==> config.mk <==
export PLATFORM = ihp-sg13g2
export DESIGN_NAME = adc_serial_ctrl
export DESIGN_NICKNAME = d
export VERILOG_FILES = /design/src/rtl/adc_serial_ctrl.sv
export SDC_FILE = /design/constraint.sdc
export NUM_CORES = 1
export LEC_CHECK = 0
export ABC_AREA = 1
export BUFFER_PORTS_ARGS = -buffer_cell sg13g2_buf_2
export CAP_MARGIN = 10
export CORE_MARGIN = 24
export CORE_UTILIZATION = 40
export CTS_CLUSTER_SIZE = 5
export DETAILED_ROUTE_END_ITERATION = 8
export PLACE_DENSITY = 0.67
export SYNTH_ARGS = -nofsm -noshare
export SYNTH_HDL_FRONTEND = slang
export SYNTH_SLANG_ARGS = --single-unit
export TNS_END_PERCENT = 20
==> constraint.sdc <==
create_clock -name clk -period 2.25 [get_ports clk]
set_clock_uncertainty 0.1 [all_clocks]
set_input_delay 0.675 -clock clk [delete_from_list [all_inputs] [get_ports clk]]
set_output_delay 0.675 -clock clk [all_outputs]
set_load 0.02 [all_outputs]
==> src/rtl/adc_serial_ctrl.sv <==
// Serial front-end for a 12-bit 3-wire ADC: drives cs_n/sclk, shifts in one LEAD+R bit frame, emits a parallel sample.
// Latency: start edge to valid = 2*DIV*(LEAD+R)+1 clk; each frame occupies 2*DIV*(LEAD+R)+2+QUIET clk.
// Backpressure: none; start is only sampled in IDLE, requests while busy are dropped, and valid is a one-cycle strobe.
module adc_serial_ctrl #(
  parameter int R     = 12,
  parameter int LEAD  = 4,
  parameter int DIV   = 4,
  parameter int QUIET = 8
) (
  input  logic         clk,
  input  logic         rst,
  input  logic         start,
  input  logic         sdata,
  output logic         cs_n,
  output logic         sclk,
  output logic [R-1:0] data,
  output logic         valid,
  output logic         frame_err,
  output logic         busy
);

  localparam int FW = LEAD + R;
  localparam int BW = $clog2(FW + 1);
  localparam int DW = (DIV > 1) ? $clog2(DIV) : 1;
  localparam int QW = (QUIET > 1) ? $clog2(QUIET) : 1;

  localparam logic [DW-1:0] DIV_LAST   = DW'(DIV - 1);
  localparam logic [BW-1:0] BIT_LAST   = BW'(FW - 1);
  localparam logic [QW-1:0] QUIET_LAST = QW'((QUIET > 0) ? QUIET - 1 : 0);

  typedef enum logic [1:0] {
    ST_IDLE,
    ST_CONV,
    ST_DONE,
    ST_QUIET
  } state_t;

  state_t        state, state_n;
  logic [DW-1:0] div_cnt, div_n;
  logic [BW-1:0] bit_cnt, bit_n;
  logic [QW-1:0] quiet_cnt, quiet_n;
  logic [FW-1:0] shift, shift_n;
  logic          cs_n_n, sclk_n, valid_n, ferr_n;
  logic [R-1:0]  data_n;

  // Every state other than IDLE counts as busy, including the quiet gap.
  assign busy = (state != ST_IDLE);

  // State register and all registered outputs; reset aborts any frame in flight.
  always_ff @(posedge clk) begin
    if (rst) begin
      state     <= ST_IDLE;
      cs_n      <= 1'b1;
      sclk      <= 1'b1;
      div_cnt   <= '0;
      bit_cnt   <= '0;
      quiet_cnt <= '0;
      shift     <= '0;
      data      <= '0;
      valid     <= 1'b0;
      frame_err <= 1'b0;
    end else begin
      state     <= state_n;
      cs_n      <= cs_n_n;
      sclk      <= sclk_n;
      div_cnt   <= div_n;
      bit_cnt   <= bit_n;
      quiet_cnt <= quiet_n;
      shift     <= shift_n;
      data      <= data_n;
      valid     <= valid_n;
      frame_err <= ferr_n;
    end
  end

  // Next-state and next-output logic; registers hold unless a state says otherwise.
  always_comb begin
    state_n = state;
    cs_n_n  = cs_n;
    sclk_n  = sclk;
    div_n   = div_cnt;
    bit_n   = bit_cnt;
    quiet_n = quiet_cnt;
    shift_n = shift;
    data_n  = data;
    ferr_n  = frame_err;
    valid_n = 1'b0;

    case (state)
      ST_IDLE: begin
        cs_n_n = 1'b1;
        sclk_n = 1'b1;
        if (start) begin
          state_n = ST_CONV;
          cs_n_n  = 1'b0;
          div_n   = '0;
          bit_n   = '0;
          shift_n = '0;
        end
      end

      ST_CONV: begin
        if (div_cnt == DIV_LAST) begin
          div_n  = '0;
          sclk_n = ~sclk;
          // The ADC updates sdata after each falling edge, so it is
          // mid-window and stable when our own rising edge is generated.
          if (!sclk) begin
            shift_n = {shift[FW-2:0], sdata};
            bit_n   = bit_cnt + BW'(1);
            if (bit_cnt == BIT_LAST) begin
              // Frame complete: sclk is left high, no trailing falling edge.
              state_n = ST_DONE;
              cs_n_n  = 1'b1;
            end
          end
        end else begin
          div_n = div_cnt + DW'(1);
        end
      end

      ST_DONE: begin
        cs_n_n  = 1'b1;
        sclk_n  = 1'b1;
        data_n  = shift[R-1:0];
        ferr_n  = |shift[FW-1:R];
        valid_n = 1'b1;
        quiet_n = '0;
        state_n = (QUIET == 0) ? ST_IDLE : ST_QUIET;
      end

      ST_QUIET: begin
        cs_n_n = 1'b1;
        sclk_n = 1'b1;
        if (quiet_cnt == QUIET_LAST) begin
          state_n = ST_IDLE;
        end else begin
          quiet_n = quiet_cnt + QW'(1);
        end
      end

      default: begin
        state_n = ST_IDLE;
        cs_n_n  = 1'b1;
        sclk_n  = 1'b1;
      end
    endcase
  end

endmodule
==> flow_summary.toml, run 1 <==
[critical_path]
cpMaxStageDelayCell = "dfrbpq_1"
r2r_setup_slack_ns = 1.02
reg2reg_depth = 5
worst_ep_required_time_ns = 1.47
arrival_ns = 0.72
cpLargestDelayFamily = "flip-flops"
cp_cell_sequence = "inv_1, nand2_1, buf_2"
worstSetupStartpointType = "flip-flop"
r2r-start = "state[1]"
cpPeakStageDelay_ns = 0.27
worstSetupPathType = "reg -> out"
worst-path-max-fanout = 7
reg2reg_to = "frame_err"
cp.buffers_inverters = 2
cp-end-kind = "primary output"

[floorplan]
die_area_um2 = 19900
coreArea_um2 = 8050
initial_utilization_pct = 43.0
io_pins = 21
nWellTaps = 0
dieHeight_um = 141
rows = 23
die_w_um = 141

[synthesis]
synth_top_area_cell = "dfrbpq_1"
avgSynthCellArea_um2 = 17.4
synth.most_common_cell = "dfrbpq_1"
synth_area_um2 = 3460
ys_ff_latch = 44
ys_types = 21
synthTopCellsByCount = "dfrbpq_1 (44), nand2_1 (25), inv_1 (24), nor2_1 (24), o21ai_1 (23)"
synth.area.top_cells = "dfrbpq_1 (62%), o21ai_1 (6.0%), a22oi_1 (5.3%), nand2_1 (5.2%), nor2_1 (5.0%)"
yosys_warnings = 1
syn_inst = 199
ys_seq_area_share_pct = 62.3
synth.top_cell.area_share_pct = 62.3
synth_top_flop_cell = "dfrbpq_1"

[cts]
clock_sinks = 44
cts_root_buffer = "buf_4"
ctsResizeCount = 0
htreeDepth = 3
cts_buffers = 9
clk_latency_ns = 0.23
cts_setup_buffers = 0
path_clk_slew_ns = 0.04
cts_buffer_depth = 2
holdBufCountCts = 0
cts_tree = "done"

[power]
p_per_area_nw_per_um2 = 358
p_leak_nw = 255
peakVddDrop_uv = 2420

[min_path]
holdPathStages = 2
worstHoldStart = "quiet_cnt[2]"
holdPathEnd = "quiet_cnt[2]"
hold_class = "reg -> reg"

[finish]
diodes = 0
drive_above_1_share_pct = 14.0
post-route-util_pct = 50.9
fillers = 492
fin_nets = 281
syn2layout_area_growth_pct = 18.4

[sta]
max-slew-margin-rel_pct = 86.8
hold_violations = 0
finalMaxSlewViolations = 0
fmax_mhz = 668
rsz0062_at_grt = "false"
worstMarginPinSlew_ns = 0.332
drv_fanout = 0
final.setup.tns_ns = 0
final.min_clock_period_ns = 1.50
period_share_pct = 66.5
setup-violations-final = 0

[placement]
hpwl_um = 4000
gp_congestion = 0.483
io_buffers = 20

[routing]
routed_via_density = 5.01
wl_per_cell_um = 18.6
first_pass_iters = 4
post-route-drc-count = 0
ant_nets = 0
num_vias = 1397
routed_wl_um = 5180
initialDrtViolationCount = 78

[grt]
grt_max_degree = 9
track_usage_pct = 4.01
first_global_vias = 1489
grt_pass1_wl_um = 8880
overflow = 0
antenna_found_initial = 0

[run_status]
run_status = "complete, no violations"

[run]
timing.max_cap.violations = 0
cell usage in the layout, fill, tap and decap left out, drive strengths merged:
| cell | instances |
|---|---|
| a21oi | 10 |
| a22oi | 17 |
| and2 | 1 |
| and3 | 2 |
| buf | 40 |
| dfrbpq | 44 |
| inv | 32 |
| nand2 | 29 |
| nand2b | 1 |
| nand3 | 5 |
| nor2 | 26 |
| nor3 | 4 |
| nor4 | 1 |
| o21ai | 23 |
| tiehi | 44 |
logic make-up after synthesis:
kind of cell,count (synthesis),share of synthesized area [%]
other,1,0.210
AO/OA/AOI/OAI,50,14.0
flip-flops,44,62.3
buffers and inverters,35,7.40
AND/OR/NAND/NOR,69,16.1
layer usage:
metal	vias to the layer above	wire [um]	track usage (%)
Metal5	-	0	0
Metal4	0	60	0
Metal3	19	2290	6.27
Metal2	572	2830	10.2
Metal1	806	-	-
final cells by class:
| cell class | count | area [um^2] | share of cell area [%] |
|---|---|---|---|
| Multi-Input combinational cell | 119 | 1040 | 25.4 |
| Tie cell | 44 | 319 | 7.79 |
| Clock inverter | 4 | 21.8 | 0.531 |
| Clock buffer | 9 | 131 | 3.19 |
| Sequential cell | 44 | 2160 | 52.6 |
| Timing Repair Buffer | 31 | 261 | 6.38 |
| Inverter | 28 | 167 | 4.07 |
worst max path at each step:
stage                         from  endpoint  slack, ns  cells after the start
after floorplan                rst   data[0]       0.88                      5
after detailed placement       rst  data[11]       0.57                      6
final                     state[1]      busy       0.75                      3
after global placement         rst  data[10]       0.62                      6
after global routing      state[1]      busy       0.67                      3
after CTS                 state[1]      busy       0.73                      3
flip-flops by register name, summed over array words and instances, names as in the netlist:
name and cells:
quiet_cnt 3, valid 1, sclk 1, div_cnt 2, shift 16, frame_err 1
state 2, data 12, cs_n 1, bit_cnt 5
worst min-delay path: cells and delay by family (launching register included):
kind | cells | cell delay (ns)
flops | 1 | 0.18
simple gates | 1 | 0.03
compound gates | 1 | 0.05
power breakdown:
group	internal [W]	total (W)	switching [W]
Sequential	0.00106	0.00107	0.00000672
Clock	0.000152	0.000319	0.000166
Combinational	0.0000202	0.0000764	0.0000562
metrics by stage:
step           power (W)  std cells  setup WS (ns)  area, um^2  hold WS, ns
2_1_floorplan    0.00114        242          0.881        3770        0.162
3_3_place_gp     0.00116        266          0.617        3940        0.177
3_5_place_dp     0.00116        266          0.565        3940        0.182
4_1_cts          0.00148        279          0.730        4100        0.194
5_1_grt          0.00152        279          0.673        4100        0.206
6_report         0.00147        279          0.753        4100        0.189
Power figures use the tool's default switching activity.
==> inputs of run 2 (changes only) <==
==> constraint.sdc (replaced) <==
create_clock -name clk -period 1.4 [get_ports clk]
set_clock_uncertainty 0.1 [all_clocks]
set_input_delay 0.42 -clock clk [delete_from_list [all_inputs] [get_ports clk]]
set_output_delay 0.42 -clock clk [all_outputs]
set_load 0.02 [all_outputs]
==> run 2 against run 1 <==
  * Largest cell class unchanged
  * Hold slack got worse by 0.0041 ns
  * First-iteration DRC count fell by 18%
  * Global-route usage fell by 0.30 points
  * Routed wire length fell by 4.9%
  * Core utilization up 0.29 points
  * Via count rose by 0.93%
  * Combinational power increased by 64%
  * Clock power increased by 60%
  * Final cell count is 1.1% higher
  * Total power is 61% higher
  * Sequential power increased by 61%
==> flow_summary.toml, run 2 (synthesized netlist as in run 1, its figures left out) <==
[sta]
hold_violations = 0
max-slew-margin-rel_pct = 92.4
final.min_clock_period_ns = 1.24
worstMarginPinSlew_ns = 0.191
final.setup.tns_ns = 0
fmax_mhz = 809
drv_fanout = 0
period_share_pct = 88.3
setup-violations-final = 0
finalMaxSlewViolations = 0
rsz0062_at_grt = "false"
setup_slack_ns = 0.164

[critical_path]
reg2reg_depth = 6
startpoint = "state[1]"
reg2reg_to = "shift[10]"
cp.buffers_inverters = 2
worst-path-max-fanout = 7
worstSetupPathType = "reg -> out"
cpMaxStageDelayCell = "dfrbpq_1"
cp-end-kind = "primary output"
cpPeakStageDelay_ns = 0.26
r2r_setup_slack_ns = 0.21
cp_cell_sequence = "inv_1, nand2_1, buf_2"
r2r-start = "state[1]"
worst_ep_required_time_ns = 0.88
worstSetupStartpointType = "flip-flop"
arrival_ns = 0.72
cpLargestDelayFamily = "flip-flops"

[cts]
clock_sinks = 44
cts_buffers = 9
cts_setup_buffers = 0
holdBufCountCts = 0
htreeDepth = 3
ctsResizeCount = 0
path_clk_slew_ns = 0.04
clk_latency_ns = 0.23
cts_buffer_depth = 2
cts_tree = "done"
cts_root_buffer = "buf_4"

[floorplan]
die_area_um2 = 19900
io_pins = 21
rows = 23
die_w_um = 141
dieHeight_um = 141
coreArea_um2 = 8050
nWellTaps = 0
initial_utilization_pct = 43.0

[run]
timing.max_cap.violations = 0

[routing]
routed_via_density = 5.00
initialDrtViolationCount = 64
ant_nets = 0
num_vias = 1410
routed_wl_um = 4930
post-route-drc-count = 0
wl_per_cell_um = 17.5
first_pass_iters = 4

[placement]
dpl.cell_count = 269
pre_cts_slack_ns = 0.129
io_buffers = 20
placed_area_um2 = 3970
gp_congestion = 0.487
hpwl_um = 3770

[min_path]
hold_class = "reg -> reg"
holdPathStages = 2
holdPathEnd = "quiet_cnt[2]"
worstHoldStart = "quiet_cnt[2]"

[grt]
metal3_usage_pct = 6.09
overflow = 0
grtUsagemetal2_pct = 9.12
grt_max_degree = 9
grt_pass1_wl_um = 8220
antenna_found_initial = 0
track_usage_pct = 3.72
first_global_vias = 1473
busiest_layer = "Metal2"
metal4_usage_pct = 0

[finish]
largest_register_ffs = 16
multi_input_comb_area_um2 = 1040
fin_nets = 284
drive_above_1_share_pct = 14.2
postLayoutCellArea_um2 = 4120
syn2layout_area_growth_pct = 19.1
reg_top3 = "shift (16), data (12), bit_cnt (5)"
fillers = 478
post-route-util_pct = 51.2
top_register = "shift"
register_area_um2 = 2160
final_cell_mix = "dfrbpq_1 (44), tiehi (44), inv_1 (28), nand2_1 (25), nor2_1 (24)"
diodes = 0
fin_cells = 282

[run_status]
run_status = "complete, no violations"

[power]
p_per_area_nw_per_um2 = 572
p_leak_nw = 258
peakVddDrop_uv = 4800
## run 2: worst max-delay path by stage
stage                           end  slack [ns]  depth (start not counted)
final                          busy        0.16                          3
after global routing           busy        0.08                          3
after CTS                      busy        0.14                          3
after detailed placement  shift[10]        0.13                          7
after global placement     shift[8]        0.16                          7
after floorplan             data[0]        0.29                          5
## run 2: stage by stage
step	power [W]	hold WS, ns
after CTS	0.00237	0.192
after detailed placement	0.00187	0.178
after global routing	0.00244	0.212
final	0.00236	0.185
after global placement	0.00186	0.175
after floorplan	0.00184	0.162
## run 2: routing by layer
metal	wire length, um	vias up
Metal5	0	-
Metal4	59	0
Metal2	2690	580
Metal1	-	818
Metal3	2170	12
## run 2: power by group
part | internal, W | switching (W)
sequential | 0.00171 | 0.0000106
clock | 0.000244 | 0.000264
combinational | 0.0000341 | 0.0000905
total | 0.00199 | 0.000365
## run 2: worst reg2reg max path: cells and delay by family (launching register included)
kind | cells | stage delay [ns]
DFF | 1 | 0.24
AOI/OAI and AO/OA | 1 | 0.11
and+or+nand+nor | 3 | 0.33
buffers and inverters | 2 | 0.28
## run 2: layout make-up
cell class,count,area share (%)
clock buffers,9,3.17
flip-flops and latches,44,52.3
repair buffers,34,6.91
tie cells,44,7.75
multi-input cells,119,25.3
clock inverters,4,0.528
inverters,28,4.05
==> inputs of run 3 (changes only) <==
--- a/config.mk
+++ b/config.mk
@@ -5,14 +5,14 @@
 export SDC_FILE = /design/constraint.sdc
 export NUM_CORES = 1
 export LEC_CHECK = 0
-export ABC_AREA = 1
+export ABC_AREA = 0
 export BUFFER_PORTS_ARGS = -buffer_cell sg13g2_buf_2
 export CAP_MARGIN = 10
 export CORE_MARGIN = 24
 export CORE_UTILIZATION = 40
 export CTS_CLUSTER_SIZE = 5
 export DETAILED_ROUTE_END_ITERATION = 8
-export PLACE_DENSITY = 0.67
+export PLACE_DENSITY = 0.66
 export SYNTH_ARGS = -nofsm -noshare
 export SYNTH_HDL_FRONTEND = slang
 export SYNTH_SLANG_ARGS = --single-unit
==> run 3 against run 2 <==
  * Sequential power is essentially flat
  * Die area grew 7.3%
  * Total power shrank 2.3%
  * Combinational power shrank 44%
  * Register-to-register slack lost 0.04 ns
  * Non-clock buffer count grew 6
  * Hold slack gained 0.014 ns
  * Flip-flop and latch count is the same
  * Routed wire length grew 17%
  * Critical path depth is the same
==> flow_summary.toml, run 3 <==
[run_status]
run_status = "complete, no violations"

[critical_path]
cp.buffers_inverters = 2
worst-path-max-fanout = 8
r2r_setup_slack_ns = 0.17
worstSetupPathType = "reg -> out"
cpMaxStageDelayCell = "dfrbpq_1"
r2r-start = "state[1]"
arrival_ns = 0.78
worstSetupStartpointType = "flip-flop"
cpPeakStageDelay_ns = 0.24
cp-end-kind = "primary output"
cpLargestDelayFamily = "flip-flops"
worst_ep_required_time_ns = 0.88
reg2reg_depth = 5
reg2reg_to = "shift[8]"
cp_cell_sequence = "nor2_1, inv_1, buf_2"

[sta]
drv_fanout = 0
final.min_clock_period_ns = 1.30
hold_violations = 0
final.setup.tns_ns = 0
period_share_pct = 93.0
setup-violations-final = 0
rsz0062_at_grt = "false"
finalMaxSlewViolations = 0
fmax_mhz = 768
max-slew-margin-rel_pct = 91.3
worstMarginPinSlew_ns = 0.219
setup_slack_ns = 0.0974

[grt]
overflow = 0
antenna_found_initial = 0
grt_pass1_wl_um = 9870
first_global_vias = 1683
track_usage_pct = 4.07
grt_max_degree = 9

[synthesis]
synth.area.top_cells = "dfrbpq_1 (56%), nand2_1 (7.5%), a21oi_1 (6.8%), nand3_1 (5.9%), a21oi_2 (3.8%)"
yosys_warnings = 1
ys_types = 29
ys_seq_area_share_pct = 56.0
synth_area_um2 = 3850
synth_top_flop_cell = "dfrbpq_1"
synth.most_common_cell = "dfrbpq_1"
avgSynthCellArea_um2 = 17.3
synth_top_area_cell = "dfrbpq_1"
syn_inst = 223
synth.top_cell.area_share_pct = 56.0
synthTopCellsByCount = "dfrbpq_1 (44), nand2_1 (40), a21oi_1 (29)"
ys_ff_latch = 44

[floorplan]
io_pins = 21
dieHeight_um = 146
die_w_um = 146
coreArea_um2 = 9250
rows = 25
initial_utilization_pct = 41.6
nWellTaps = 0
die_area_um2 = 21300

[finish]
syn2layout_area_growth_pct = 15.8
register_area_um2 = 2160
diodes = 0
fin_nets = 306
multi_input_comb_area_um2 = 1470
drive_above_1_share_pct = 18.8
largest_register_ffs = 16
post-route-util_pct = 48.2
fillers = 577
reg_top3 = "shift (16), data (12), bit_cnt (5)"
fin_cells = 304
final_cell_mix = "dfrbpq_1 (44), tiehi (44), nand2_1 (40), a21oi_1 (29)"
top_register = "shift"

[routing]
num_vias = 1592
first_pass_iters = 4
routed_wl_um = 5790
post-route-drc-count = 0
wl_per_cell_um = 19.0
initialDrtViolationCount = 83
routed_via_density = 5.24
ant_nets = 0

[power]
comb_power_share_pct = 3.0
p_per_area_nw_per_um2 = 516
pwr-share-seq_pct = 73.9
peakVddDrop_uv = 3900
p_switching_w = 0.000341
p_leak_nw = 307
p_clk_share_pct = 23.1
finalPower_w = 0.00230
switching_share_pct = 14.8
power.internal_w = 0.00196

[cts]
clk_latency_ns = 0.23
cts_tree = "done"
cts_buffers = 9
htreeDepth = 3
path_clk_slew_ns = 0.05
cts_root_buffer = "buf_4"
cts_setup_buffers = 0
cts_buffer_depth = 2
clock_sinks = 44

[min_path]
holdPathEnd = "data[6]"
worstHoldStart = "data[6]"
holdPathStages = 2
hold_class = "reg -> reg"

[run]
timing.max_cap.violations = 0

[placement]
hpwl_um = 4420
pre_cts_slack_ns = 0.169
dpl.cell_count = 291
gp_congestion = 0.481
io_buffers = 20
-- run 3: layer usage --
metal | share of wire [%] | track usage [%] | vias to the layer above | wire length (um)
Metal1 | - | - | 907 | -
Metal2 | 56 | 10.4 | 669 | 3240
Metal3 | 43 | 6.34 | 16 | 2480
Metal4 | 1.1 | 0 | 0 | 63
Metal5 | 0 | 0 | - | 0
-- run 3: final cells by class --
type	instances	area share, %
clock buffer	9	2.93
sequential	44	48.4
inverter	5	0.611
multi-input combinational	158	32.9
clock inverter	4	0.488
tie	44	7.16
timing repair buffer	40	7.53
-- run 3: kinds of logic (layout without fill, tap and decap cells) --
kind of cell	Yosys count	in the layout	synth area share (%)
buf+inv	20	58	5.80
flops	44	44	56.0
simple gates	110	110	24.8
mux	1	1	0.471
other cells	1	44	0.189
compound gates	47	47	12.8
-- run 3: how the worst max path moves through the flow --
stage               slack [ns]  depth (start not counted)      from   endpoint
floorplan                 0.21                          4       rst  shift[15]
global placement          0.18                          5  state[1]    data[8]
detailed placement        0.17                          5     start  shift[12]
CTS                       0.08                          3  state[0]       busy
global route              0.03                          3  state[0]       busy
finish                     0.1                          3  state[0]       busy
-- run 3: worst register-to-register path: cells and delay by family (launching register included) --
kind                   cells  stage delay [ns]
buffers and inverters      1             0.20
AOI/OAI and AO/OA          1             0.09
and+or+nand+nor            3             0.48
DFF                        1             0.25
-- run 3: power groups by stage --
stage | sequential, W | combinational, W | clock [W]
CTS | 0.00170 | 0.0000682 | 0.000552
finish | 0.00170 | 0.0000699 | 0.000531
detailed placement | 0.00172 | 0.0000679 | 0
floorplan | 0.00172 | 0.0000561 | 0
global placement | 0.00172 | 0.0000677 | 0
global route | 0.00170 | 0.0000800 | 0.000602
-- run 3: through the flow --
stage               area (um^2)  hold slack, ns
global route               4460           0.216
floorplan                  4160           0.178
CTS                        4450           0.203
finish                     4460           0.199
detailed placement         4300           0.190
global placement           4300           0.187
-- run 3: what timing repair did --
item,4_1_cts,5_1_grt
hold buffers,0,0
endpoints found under the setup margin,0,2
resized for setup,0,1
